**config.mk**
```make
export PLATFORM = ihp-sg13g2
export DESIGN_NAME = motor_drive_ctrl
export DESIGN_NICKNAME = d
export VERILOG_FILES = /design/src/rtl/motor_drive_ctrl.sv
export SDC_FILE = /design/constraint.sdc
export NUM_CORES = 1
export LEC_CHECK = 0
export BUFFER_PORTS_ARGS = -buffer_cell sg13g2_buf_2
export CORE_MARGIN = 20
export CORE_UTILIZATION = 25
export CTS_CLUSTER_SIZE = 6
export DETAILED_ROUTE_END_ITERATION = 10
export HOLD_SLACK_MARGIN = 0.08
export PLACE_DENSITY = 0.46
export SYNTH_ARGS = -nofsm -noshare
export SYNTH_HDL_FRONTEND = slang
export SYNTH_SLANG_ARGS = --single-unit
```
**constraint.sdc**
```tcl
create_clock -name clk -period 4.3 [get_ports clk]
set_clock_uncertainty 0.2 [all_clocks]
set_input_delay 1.075 -clock clk [delete_from_list [all_inputs] [get_ports clk]]
set_output_delay 1.075 -clock clk [all_outputs]
set_load 0.02 [all_outputs]
```
**src/rtl/motor_drive_ctrl.sv**
```systemverilog
// Multi-channel H-bridge motor controller: shared PWM counter and ramp prescaler,
// per-channel ramped duty, dead-time on reversal, filtered overcurrent trip with lockout.
module motor_drive_ctrl #(
    parameter int unsigned NCH      = 2,
    parameter int unsigned PW       = 8,
    parameter int unsigned RAMP_DIV = 256,
    parameter int unsigned DEAD     = 64,
    parameter int unsigned OC_FILT  = 16,
    parameter int unsigned OC_COOL  = 1000000,
    parameter int unsigned OC_MAX   = 3
) (
    input  logic              clk,
    input  logic              clr,
    input  logic [NCH*PW-1:0] duty_cmd,
    input  logic [NCH-1:0]    dir_cmd,
    input  logic              stop,
    input  logic [NCH-1:0]    oc,
    input  logic              fault_clr,
    output logic [NCH-1:0]    en,
    output logic [2*NCH-1:0]  in,
    output logic [NCH-1:0]    fault,
    output logic [NCH-1:0]    lock,
    output logic [NCH-1:0]    at_speed
);

    localparam int unsigned PRE_W  = $clog2(RAMP_DIV + 1);
    localparam int unsigned DEAD_W = $clog2(DEAD + 1);
    localparam int unsigned FILT_W = $clog2(OC_FILT + 1);
    localparam int unsigned COOL_W = $clog2(OC_COOL + 1);
    localparam int unsigned TRIP_W = $clog2(OC_MAX + 1);
    localparam logic [PW-1:0] CNT_LAST = {{(PW-1){1'b1}}, 1'b0};

    typedef enum logic [2:0] {
        S_IDLE  = 3'd0,
        S_RUN   = 3'd1,
        S_DEAD  = 3'd2,
        S_FAULT = 3'd3,
        S_LOCK  = 3'd4
    } state_t;

    logic [PW-1:0]    cnt;
    logic [PRE_W-1:0] presc;
    logic             ramp_tick;

    assign ramp_tick = (presc == PRE_W'(RAMP_DIV - 1));

    // Shared PWM counter (0..2^PW-2) and ramp prescaler
    always_ff @(posedge clk or negedge clr) begin
        if (!clr) begin
            cnt   <= '0;
            presc <= '0;
        end else begin
            cnt   <= (cnt == CNT_LAST) ? '0 : cnt + PW'(1);
            presc <= ramp_tick ? '0 : presc + PRE_W'(1);
        end
    end

    for (genvar i = 0; i < NCH; i++) begin : g_ch
        state_t            state, state_nxt;
        logic [PW-1:0]     cmd;
        logic [PW-1:0]     duty_act, duty_act_nxt, duty_tgt;
        logic              dir_q, dir_q_nxt;
        logic [DEAD_W-1:0] dead_cnt, dead_cnt_nxt;
        logic [COOL_W-1:0] cool_cnt, cool_cnt_nxt;
        logic [TRIP_W-1:0] trips, trips_nxt;
        logic [FILT_W-1:0] filt;
        logic [1:0]        oc_sync;
        logic              trip;
        logic              en_q, en_nxt;
        logic [1:0]        in_q, in_nxt;
        logic              fault_q, fault_nxt;
        logic              lock_q, lock_nxt;
        logic              at_speed_q, at_speed_nxt;

        assign cmd  = duty_cmd[i*PW +: PW];
        assign trip = (filt == FILT_W'(OC_FILT));

        // Overcurrent synchroniser and saturating consecutive-sample filter
        always_ff @(posedge clk or negedge clr) begin
            if (!clr) begin
                oc_sync <= '0;
                filt    <= '0;
            end else begin
                oc_sync <= {oc_sync[0], oc[i]};
                if (!oc_sync[1]) begin
                    filt <= '0;
                end else if (!trip) begin
                    filt <= filt + FILT_W'(1);
                end
            end
        end

        always_comb begin
            state_nxt    = state;
            duty_act_nxt = duty_act;
            dir_q_nxt    = dir_q;
            dead_cnt_nxt = '0;
            cool_cnt_nxt = '0;
            trips_nxt    = trips;
            duty_tgt     = '0;

            unique case (state)
                S_IDLE: begin
                    duty_act_nxt = '0;
                    if ((cmd != '0) && !stop) begin
                        state_nxt = S_RUN;
                        dir_q_nxt = dir_cmd[i];
                    end
                end
                S_RUN: begin
                    duty_tgt = (stop || (dir_cmd[i] != dir_q)) ? '0 : cmd;
                    if ((duty_act == '0) && (duty_tgt == '0)) begin
                        state_nxt = (stop || (cmd == '0)) ? S_IDLE : S_DEAD;
                    end else if (ramp_tick) begin
                        if (duty_act < duty_tgt) begin
                            duty_act_nxt = duty_act + PW'(1);
                        end else if (duty_act > duty_tgt) begin
                            duty_act_nxt = duty_act - PW'(1);
                        end
                    end
                end
                S_DEAD: begin
                    duty_act_nxt = '0;
                    dead_cnt_nxt = dead_cnt + DEAD_W'(1);
                    if (dead_cnt == DEAD_W'(DEAD - 1)) begin
                        dead_cnt_nxt = '0;
                        state_nxt    = S_RUN;
                        dir_q_nxt    = dir_cmd[i];
                    end
                end
                S_FAULT: begin
                    duty_act_nxt = '0;
                    cool_cnt_nxt = cool_cnt + COOL_W'(1);
                    if (cool_cnt == COOL_W'(OC_COOL - 1)) begin
                        cool_cnt_nxt = '0;
                        state_nxt    = (trips >= TRIP_W'(OC_MAX)) ? S_LOCK : S_IDLE;
                    end
                end
                S_LOCK: begin
                    duty_act_nxt = '0;
                    if (fault_clr) begin
                        state_nxt = S_IDLE;
                        trips_nxt = '0;
                    end
                end
                default: begin
                    state_nxt    = S_IDLE;
                    duty_act_nxt = '0;
                end
            endcase

            // A filtered trip overrides every other transition
            if (trip && ((state == S_IDLE) || (state == S_RUN) || (state == S_DEAD))) begin
                state_nxt    = S_FAULT;
                duty_act_nxt = '0;
                dir_q_nxt    = dir_q;
                dead_cnt_nxt = '0;
                cool_cnt_nxt = '0;
                if (trips != TRIP_W'(OC_MAX)) begin
                    trips_nxt = trips + TRIP_W'(1);
                end
            end

            at_speed_nxt = (state_nxt == S_RUN) && (duty_act_nxt == cmd) && (cmd != '0);
            if (at_speed_nxt) begin
                trips_nxt = '0;
            end

            en_nxt    = (state_nxt == S_RUN) && (cnt < duty_act);
            in_nxt    = (state_nxt == S_RUN) ? (dir_q_nxt ? 2'b10 : 2'b01) : 2'b00;
            fault_nxt = (state_nxt == S_FAULT) || (state_nxt == S_LOCK);
            lock_nxt  = (state_nxt == S_LOCK);
        end

        always_ff @(posedge clk or negedge clr) begin
            if (!clr) begin
                state      <= S_IDLE;
                duty_act   <= '0;
                dir_q      <= 1'b0;
                dead_cnt   <= '0;
                cool_cnt   <= '0;
                trips      <= '0;
                en_q       <= 1'b0;
                in_q       <= 2'b00;
                fault_q    <= 1'b0;
                lock_q     <= 1'b0;
                at_speed_q <= 1'b0;
            end else begin
                state      <= state_nxt;
                duty_act   <= duty_act_nxt;
                dir_q      <= dir_q_nxt;
                dead_cnt   <= dead_cnt_nxt;
                cool_cnt   <= cool_cnt_nxt;
                trips      <= trips_nxt;
                en_q       <= en_nxt;
                in_q       <= in_nxt;
                fault_q    <= fault_nxt;
                lock_q     <= lock_nxt;
                at_speed_q <= at_speed_nxt;
            end
        end

        assign en[i]         = en_q;
        assign in[2*i +: 2]  = in_q;
        assign fault[i]      = fault_q;
        assign lock[i]       = lock_q;
        assign at_speed[i]   = at_speed_q;
    end

endmodule
```
======== Word-level counts from Yosys, hierarchy flattened ========
Index checks and enable logic that the tools add are counted.
operators by class
  equal/unequal tests ..................... 30
  mux-type cells .......................... 72
  reduce and logical (&&, ||, !) cells .... 33
  $add $sub $neg .......................... 14
  magnitude comparators ................... 8
operator list
  operator               count
  $mux 20                6
  $mux 8                 15
  $logic_not 8->1        6
  $mux 3                 14
  $mux 7                 6
  $add 20x1->20 const B  2
  $eq 20x20->1 const B   2
  $lt 8x8->1             4
  $mux 2                 16
  $pmux 3 s5             2
  $add 8x1->8 const B    3
  $mux 5                 4
  $eq 3x2->1 const B     6
  $eq 8x8->1             2
  $gt 8x8->1             2
  $reduce_bool 8->1      2
  $sub 8x1->8 const B    2
  $add 7x1->7 const B    2
  $eq 7x6->1 const B     2
  $eq 3x1->1 const B     4
  $eq 3x3->1 const B     4
  $logic_and 1x1->1      12
  $add 5x1->5 const B    2
  $eq 5x5->1 const B     2
  other kinds (13)       35
storage, ports and cells
  input port bits ......................... 24
  logic and storage cells ................. 185
  output and inout port bits .............. 12
  flip-flop bits (word level) ............. 125

======== Logic depth before layout (Yosys ltp) ========
Gate-level depths: netlist of run 1.
  depth after elaboration ................. 14
  gate-level depth with buffers ........... 15
  gate-level depth less buffers ........... 11

======== Worst setup path before layout of run 1 ========
Ideal clock, no wire load.
  path type ............................... in2reg
  start point ............................. in dir_cmd[0]
  end point ............................... reg g_ch[0].trips[0]
  required time ........................... 3.976 ns
  data arrival time ....................... 2.734 ns
  buffers on the path ..................... 3
  cell stages on the path ................. 14
  setup time .............................. 0.124 ns
  path slack .............................. 1.242 ns
  cells stage by stage .................... xor2_1 > or2_1 > buf_8 > or3_1 > nand3_1 > buf_4 > a221oi_1 > buf_4 > mux2_1 > xnor2_1 > nor4_1 > a221oi_1 > nor4_2 > nor2_1
between the ends
  word-level cells in the longest chain between the ends .. 14
  elaborated cells on any way between the ends .. 21
  classes of those cells .................. 2 x order compare; 3 x eq/ne; 11 x mux; 5 x reduce/logical
ends and longest elaborated chain
  what                               RTL line  text
  from (decl)                        15        input logic [NCH-1:0] dir_cmd,
  $ne 1x1->1 *                       111       duty_tgt = (stop || (dir_cmd[i] != dir_q)) ? '0 : cmd;
  $logic_or 1x1->1 *                 111
  $mux 8 *                           111
  $gt 8x8->1                         117       end else if (duty_act > duty_tgt) begin
  $mux 8                             117
  $mux 8                             115       if (duty_act < duty_tgt) begin
  $mux 8                             114       end else if (ramp_tick) begin
  $mux 8                             112       if ((duty_act == '0) && (duty_tgt == '0)) begin
  $mux 8                             102       unique case (state)
  $mux 8                             153       if (trip && ((state == S_IDLE) || (state == S_RUN) || (state == S_DEAD))) begin
  $eq 8x8->1                         164       at_speed_nxt = (state_nxt == S_RUN) && (duty_act_nxt == cmd) && (cmd != '0);
  $logic_and 1x1->1 * (2 in series)  164
  net g_ch[0].at_speed_nxt           73        logic at_speed_q, at_speed_nxt;
  $mux 2 *                           165       if (at_speed_nxt) begin
  net g_ch[0].trips_nxt[0]           65        logic [TRIP_W-1:0] trips, trips_nxt;
  to (signal assigned)               194       trips <= trips_nxt;
  to (decl)                          65
The timed path passes the listed nets; every way through them passes the cells marked *.
A chain may end at the register's enable or synchronous reset.

======== Final worst setup path of run 1 ========
  start point ............................. in dir_cmd[0]
  end point ............................... reg g_ch[0].trips[0]
between the ends
  word-level cells in the longest chain between the ends .. 14
  elaborated cells on any way between the ends .. 21
  classes of those cells .................. 2 x order compare; 3 x eq/ne; 11 x mux; 5 x reduce/logical
ends and longest elaborated chain
  what                               RTL line  text
  $ne 1x1->1 *                       111
  $logic_or 1x1->1 *                 111
  $mux 8 *                           111
  $gt 8x8->1                         117
  $mux 8                             117
  $mux 8                             115
  $mux 8                             114
  $mux 8 *                           112
  $mux 8 *                           102
  $mux 8 *                           153
  net g_ch[0].duty_act_nxt[4]        61        logic [PW-1:0] duty_act, duty_act_nxt, duty_tgt;
  $eq 8x8->1 *                       164
  $logic_and 1x1->1 * (2 in series)  164
  net g_ch[0].at_speed_nxt           73
  $mux 2 *                           165
  net g_ch[0].trips_nxt[0]           65
Marked as above.

==> flow_summary.yaml, run 1 <==
global_routing:
  antenna_found_initial: 0
  track_usage: 0.0458
  grt_start_max_net_pins: 17
  grt_pass1_vias: 6561
  grt-ovfl-total: 0
  grt_pass1_wl_um: 41600
sta:
  totalNegativeSetupSlack_ns: 0
  slew_headroom: 0.766
  hold_viol: 0
  min_period_ns: 3.47
  drv_fanout: 1
  post-route-period-util: 0.807
  setup_viol: 0
  drv_slew: 0
  grt_setup_unrepaired: "no"
  hold_slack_ns: 0.0750
  worstMarginPinSlew_ns: 0.587
  clock.fmax_ghz: 0.288
placement:
  dpl.cell_count: 930
  hpwl_um: 19900
  numPortBuffers: 35
  gp_congestion: 0.471
floorplanning:
  io_pins: 36
  die_h_um: 275
  taps: 0
  die_width_um: 275
  start_util: 0.256
  coreArea_mm2: 0.0541
  dieArea_mm2: 0.0758
  fp-row-count: 61
clocking:
  cts_buffers: 49
  clock-root-buffer: "buf_8"
  clock_path_buffers: 3
  insertion_delay_ns: 0.36
  cts_htree_levels: 5
  post-cts-setup-buffers: 0
  clkTransAtPathRegs_ns: 0.02
  post_cts_resized: 0
  cts_tree: "done"
  hold_buffers: 2
  clkSinkCount: 123
detailed_routing:
  dr_wl_metal3_um: 11900
  metal2Wirelength_um: 13900
  viasPerCell: 6.40
  first_pass_iters: 4
  route.vias.total: 6312
  drcViolationCount: 0
  drtAntennaViolNets: 0
  drt-initial-drc-count: 213
  wl_um: 26200
  wire_per_inst_um: 26.6
  dr_wl_metal4_um: 393
worst_setup_path:
  cp_data_required_time_ns: 4.34
  endpoint_kind: "register"
  cp-start-kind: "input port"
  rrSetupSlack_ns: 1.42
  path_class: "in -> reg"
  worst_ep_arrival_time_ns: 3.51
  cp_max_fo: 7
logic_synthesis:
  yosys_warnings: 1
  seq_area_frac_synth: 0.435
  synthDominantCellAreaShare: 0.435
  netlist_instances: 923
  synth_cell_types: 34
  synth_top_cell_by_area: "dfrbpq_1"
  ys_top_cells_by_area: "dfrbpq_1 44%, nor2_1 6.3%, xnor2_1 4.9%"
  syn_area_per_cell_um2: 15.0
  syn-cell-area_mm2: 0.0138
  synth.most_common_cell: "dfrbpq_1"
  ys.flop_type: "dfrbpq_1"
  ys_ff_latch: 123
  ys_top_cells_by_count: "123 x dfrbpq_1, 120 x nor2_1, 71 x nand2_1, 60 x buf_1, 50 x o21ai_1"
  syn_nets: 947
finish:
  area_growth_pct: 11.5
  n_antenna_cell: 0
  fin_cells: 986
  drive_gt1_frac: 0.0943
  nNetsFinal: 1007
power_and_ir_drop:
  power.density_mw_per_mm2: 239
  ir_worst_vdd_v: 0.00382
  p_leak_nw: 2490
  power_mw: 3.69
flow_run:
  maxCapViolCount: 0
outcome:
  violations: "fanout limit"
  outcome: "finished, violations left"
min_path:
  worstHoldPathType: "reg -> reg"
logic make-up (layout without fill, tap and decap cells):
kind of cell           Yosys count  after routing  share of synthesized area
AND/OR/NAND/NOR                440            440                      0.287
AO/OA/AOI/OAI                  130            130                     0.0978
buffers and inverters          128            191                     0.0671
flip-flops                     123            123                      0.435
XOR/XNOR                        85             85                     0.0891
multiplexers                    17             17                     0.0237
critical path, cell delays in order:
cell      delay (ns)
buf_2           0.06
xor2_1          0.26
or2_1           0.23
or3_1           0.13
nand3_1         0.24
a221oi_1        0.50
buf_1           0.21
a21o_1          0.12
a21o_1          0.10
nand4_1         0.17
xnor2_1         0.15
nor4_2          0.18
nor2_1          0.07
final cells by class:
| class | count | area, µm² |
|---|---|---|
| multi-input combinational | 672 | 6890 |
| clock inverter | 5 | 27.2 |
| sequential | 123 | 6030 |
| fill | 3664 | 38700 |
| timing repair buffer | 93 | 757 |
| inverter | 44 | 240 |
| clock buffer | 49 | 1500 |
registers in the layout, summed over array words and instances, names as in the netlist:
name / flops
cnt: 8
g_ch.dead_cnt: 14
g_ch.trips: 4
g_ch.in_q: 4
g_ch.filt: 10
g_ch.state: 4
g_ch.en_q: 2
g_ch.lock_q: 2
g_ch.fault_q: 2
g_ch.cool_cnt: 40
g_ch.oc_sync: 4
g_ch.at_speed_q: 2
g_ch.dir_q: 2
presc: 9
g_ch.duty_act: 16
final timing paths:
check                               from             endpoint  depth (start not counted)
min                             presc[6]             presc[6]                          1
min in group asynchronous            clr  g_ch[0].duty_act[0]                          1
max reg2reg                g_ch[0].dir_q     g_ch[0].trips[0]                         12
max                           dir_cmd[0]     g_ch[0].trips[0]                         13
max in group asynchronous            clr  g_ch[1].cool_cnt[1]                          5
min reg2reg                     presc[6]             presc[6]                          1
per-stage QoR:
step,instance area (µm²),setup WS (ns),util
global placement,13900,0.521,0.256
CTS,15400,0.868,0.285
finish,15400,0.830,0.285
floorplan,13800,1.24,-
global route,15400,0.687,0.285
detailed placement,13900,0.486,0.256
layout by cell type, fill, tap and decap left out:
cell	instances
dfrbpq_1	123
nor2_1	120
nand2_1	71
buf_1	56
o21ai_1	50
inv_1	49
xnor2_1	47
nand3_1	45
xor2_1	38
buf_2	35
buf_8	33
a21oi_1	30
and2_1	27
nand2b_1	26
nor3_1	25
nor2b_1	24
nand4_1	24
a22oi_1	20
nor4_1	18
mux2_1	16
buf_16	16
and4_1	15
a221oi_1	15
a21o_1	13
nand3b_1	12
or2_1	8
and3_1	7
or4_1	7
or3_1	4
and3_2	3
nor4_2	3
a21oi_2	2
dlygate4sd3_1	2
nor2_2	1
mux4_1	1
where the power goes:
| group | internal (mW) | switching (mW) |
|---|---|---|
| clock network | 1.10 | 0.444 |
| logic | 0.169 | 0.289 |
| registers | 1.64 | 0.0403 |
routing by layer:
| layer | vias up | GRT usage | part of all wire |
|---|---|---|---|
| Metal4 | 2 | 0.000620 | 0.015 |
| Metal5 | - | 0 | 0.00019 |
| Metal3 | 69 | 0.0758 | 0.45 |
| Metal2 | 2891 | 0.110 | 0.53 |
| Metal1 | 3350 | - | - |
Note: power is estimated with default switching activity, not from simulation.
==> run 2: changes to the inputs <==
clock period = 3.6 ns   (was 4.3 ns; I/O delays follow)
==> flow_summary.yaml, run 2 (same netlist as run 1, synthesis figures left out) <==
outcome:
  outcome: "finished, violations left"
  violations: "fanout limit"
detailed_routing:
  route.vias.total: 6285
  first_pass_iters: 4
  wl_um: 26500
  drt-initial-drc-count: 288
  wire_per_inst_um: 26.7
  viasPerCell: 6.34
  drtAntennaViolNets: 0
  drcViolationCount: 0
clocking:
  clock_path_buffers: 3
  post-cts-setup-buffers: 0
  cts_buffers: 49
  clkTransAtPathRegs_ns: 0.02
  cts_tree: "done"
  cts_htree_levels: 5
  post_cts_resized: 0
  clkSinkCount: 123
  clock-root-buffer: "buf_8"
  hold_buffers: 3
  insertion_delay_ns: 0.37
finish:
  fin_util: 0.287
  drive_gt1_frac: 0.0978
  final_cell_mix: "123 x dfrbpq_1, 120 x nor2_1, 71 x nand2_1"
  nNetsFinal: 1013
  largest_reg_flops: 40
  top_register: "g_ch.cool_cnt"
  top_regs: "g_ch.cool_cnt (40), g_ch.duty_act (16), g_ch.dead_cnt (14)"
  final_common_cell: "dfrbpq_1"
  n_antenna_cell: 0
  area_growth_pct: 12.0
worst_setup_path:
  endpoint_kind: "register"
  cp_data_required_time_ns: 3.64
  cp-start-kind: "input port"
  path_class: "in -> reg"
  cp_max_fo: 7
  reg2reg_from: "presc[0]"
  r2r_end: "g_ch[0].trips[0]"
  rrSetupSlack_ns: 0.98
  worst_ep_arrival_time_ns: 3.02
  ff2ff_path_depth: 11
floorplanning:
  fp-row-count: 61
  die_width_um: 275
  io_pins: 36
  coreArea_mm2: 0.0541
  dieArea_mm2: 0.0758
  die_h_um: 275
  start_util: 0.256
  taps: 0
placement:
  gp_congestion: 0.468
  hpwl_um: 20000
  numPortBuffers: 35
min_path:
  worstHoldEndpoint: "presc[8]"
  hold_depth: 2
  worstHoldPathType: "reg -> reg"
  hold_start: "presc[8]"
sta:
  setup_viol: 0
  worstMarginPinSlew_ns: 0.456
  slew_headroom: 0.818
  grt_setup_unrepaired: "no"
  totalNegativeSetupSlack_ns: 0
  drv_slew: 0
  clock.fmax_ghz: 0.335
  drv_fanout: 1
  hold_viol: 0
  min_period_ns: 2.98
  post-route-period-util: 0.829
power_and_ir_drop:
  p_leak_nw: 2480
  power.density_mw_per_mm2: 285
  power_mw: 4.42
  ir_worst_vdd_v: 0.00241
global_routing:
  track_usage: 0.0462
  grt_pass1_vias: 6552
  grt-ovfl-total: 0
  antenna_found_initial: 0
  grt_start_max_net_pins: 17
  grt_pass1_wl_um: 41800
flow_run:
  maxCapViolCount: 0
-- run 2: cell count changes in the layout (fill, tap and decap cells not counted) --
cell	before	now
buf_1	56	57
buf_2	35	39
dlygate4sd3_1	2	3
-- run 2: layer usage --
layer / GRT usage / routed length [µm] / share of wire / vias to the layer above
Metal1: - / - / - / 3371
Metal2: 0.111 / 14400 / 0.54 / 2870
Metal3: 0.0769 / 11900 / 0.45 / 44
Metal4: 0 / 199 / 0.0075 / 0
Metal5: 0 / 0 / 0 / -
-- run 2: power by group --
group          switching (mW)  total [mW]  internal (mW)
logic                   0.350       0.556          0.206
registers              0.0495        2.01           1.96
clock network           0.530        1.85           1.32
-- run 2: final cells by class --
| class | count | area, µm² |
|---|---|---|
| fill | 3657 | 38600 |
| multi-input combinational | 672 | 6890 |
| sequential | 123 | 6030 |
| clock buffer | 49 | 1500 |
| timing repair buffer | 99 | 816 |
| inverter | 44 | 240 |
| clock inverter | 5 | 27.2 |
-- run 2: critical path: stages --
cell and delay, ns:
buf_2 0.06, xnor2_1 0.13, nor2b_1 0.36, nand2_1 0.12
a22oi_1 0.12, nor2b_1 0.28, buf_1 0.20, or2_1 0.13
mux2_1 0.17, nor2b_1 0.08, nand4_1 0.17, nor4_2 0.23
nor2_1 0.07
-- run 2: worst max-delay path by stage --
stage	startpoint	end
2_1_floorplan	dir_cmd[0]	g_ch[0].trips[0]
3_3_place_gp	dir_cmd[1]	g_ch[1].trips[1]
3_5_place_dp	dir_cmd[1]	g_ch[1].trips[0]
4_1_cts	dir_cmd[1]	g_ch[1].trips[0]
5_1_grt	dir_cmd[1]	g_ch[1].trips[1]
6_report	dir_cmd[1]	g_ch[1].trips[0]
-- run 2: stage by stage --
stage                     area, µm²  worst slack, ns  hold slack [ns]  std cells
after global routing          15500            0.417           0.0996        992
after CTS                     15500            0.661           0.0839        992
after global placement        13900            0.300          -0.0161        935
final                         15500            0.617           0.0802        992
after detailed placement      13900            0.270          -0.0158        935
after floorplan               13800            0.717          -0.0164        923
==> run 3: changes to the inputs <==
PLACE_DENSITY = 0.48   (was 0.46)
clock period = 2.5 ns   (was 3.6 ns; I/O delays follow)
==> flow_summary.yaml, run 3 (same netlist as run 1, synthesis figures left out) <==
detailed_routing:
  route.vias.total: 6749
  drtAntennaViolNets: 0
  drt-initial-drc-count: 329
  wire_per_inst_um: 24.9
  viasPerCell: 6.04
  wl_um: 27800
  first_pass_iters: 4
  drcViolationCount: 0
min_path:
  worstHoldPathType: "reg -> reg"
  hold_depth: 1
floorplanning:
  coreArea_mm2: 0.0541
  start_util: 0.256
  die_h_um: 275
  io_pins: 36
  die_width_um: 275
  taps: 0
  fp-row-count: 61
  dieArea_mm2: 0.0758
placement:
  placedInstanceArea_mm2: 0.0149
  hpwl_um: 21500
  numPortBuffers: 35
  pre_cts_ws_ns: -0.319
  dpl.cell_count: 1057
  gp_congestion: 0.472
sta:
  hold_viol: 0
  setup_viol: 0
  fin_ws_ns: 0.0503
  worstMarginPinSlew_ns: 0.335
  grt_setup_unrepaired: "yes"
  totalNegativeSetupSlack_ns: 0
  hold_slack_ns: 0.0799
  post-route-period-util: 0.980
  min_period_ns: 2.45
  drv_slew: 0
  clock.fmax_ghz: 0.408
  drv_fanout: 1
  slew_headroom: 0.867
finish:
  area_growth_pct: 19.5
  top_regs: "g_ch.cool_cnt (40), g_ch.duty_act (16), g_ch.dead_cnt (14)"
  final_common_cell: "buf_1"
  drive_gt1_frac: 0.115
  nNetsFinal: 1138
  largest_reg_flops: 40
  final_cell_mix: "160 x buf_1, 123 x dfrbpq_1, 120 x nor2_1"
  design_area_mm2: 0.0166
  fin_util: 0.306
  fin_cells: 1117
  top_register: "g_ch.cool_cnt"
  n_antenna_cell: 0
power_and_ir_drop:
  p_leak_nw: 2430
  power_mw: 6.51
  ir_worst_vdd_v: 0.00745
  power.density_mw_per_mm2: 394
global_routing:
  antenna_found_initial: 0
  track_usage: 0.0485
  grt_pass1_wl_um: 44200
  grt-ovfl-total: 0
  grt_start_max_net_pins: 17
  grt_pass1_vias: 7082
worst_setup_path:
  cp-start-kind: "input port"
  cp_max_fo: 6
  endpoint_kind: "register"
  cp_data_required_time_ns: 2.54
  path_class: "in -> reg"
  ff2ff_path_depth: 12
  worst_ep_arrival_time_ns: 2.49
outcome:
  outcome: "finished, violations left"
  violations: "fanout limit"
clocking:
  insertion_delay_ns: 0.37
  clock_path_buffers: 3
  clock-root-buffer: "buf_8"
  cts_tree: "done"
  cts_htree_levels: 5
  clkSinkCount: 123
  clkTransAtPathRegs_ns: 0.03
  cts_buffers: 49
flow_run:
  maxCapViolCount: 0
run 3: changes by cell type in the layout (fill, tap and decap cells not counted), sizes merged:
cell and delta:
dlygate4sd3 -1, buf +126
run 3: routing by layer:
metal   wire [µm]  share of wire  GRT usage
Metal5          0              0          0
Metal3      12500           0.45     0.0799
Metal4        715          0.026   0.000394
Metal2      14600           0.53      0.117
run 3: area by class of cell:
class	instances	area [µm²]
clock buffer	49	1500
clock inverter	5	27.2
fill	3617	37600
inverter	44	240
multi-input combinational	672	6930
sequential	123	6030
timing repair buffer	224	1830
run 3: critical path: stages:
cell and delay [ns]:
buf_8 0.06, xor2_1 0.15, or2_2 0.22, buf_2 0.10
nand2_2 0.03, nand3_1 0.13, a221oi_1 0.20, buf_2 0.14
mux2_1 0.16, xor2_1 0.16, and3_1 0.15, a221oi_1 0.12
nor4_2 0.18, nor2_1 0.06
run 3: path summary, 6_finish.rpt:
check,from,to,slack [ns]
hold / removal,presc[6],presc[6],0.08
max in group asynchronous,clr,g_ch[1].dead_cnt[6],1.22
setup reg to reg,presc[0],g_ch[0].trips[1],0.14
min in group asynchronous,clr,g_ch[1].duty_act[4],0.46
setup / recovery,dir_cmd[0],g_ch[0].trips[1],0.05
hold reg to reg,presc[6],presc[6],0.08
run 3: power breakdown:
part,switching (mW),total (mW),internal (mW)
Clock,0.760,2.66,1.90
Sequential,0.0690,2.90,2.83
Combinational,0.547,0.957,0.410
Total,1.38,6.51,5.13
run 3: repair_timing:
item / CTS / global route
setup buffers: 0 / 4
hold endpoints to repair: 2 / 0
resized for setup: 0 / 12
hold buffers: 2 / 0
endpoints found under the setup margin: 0 / 5
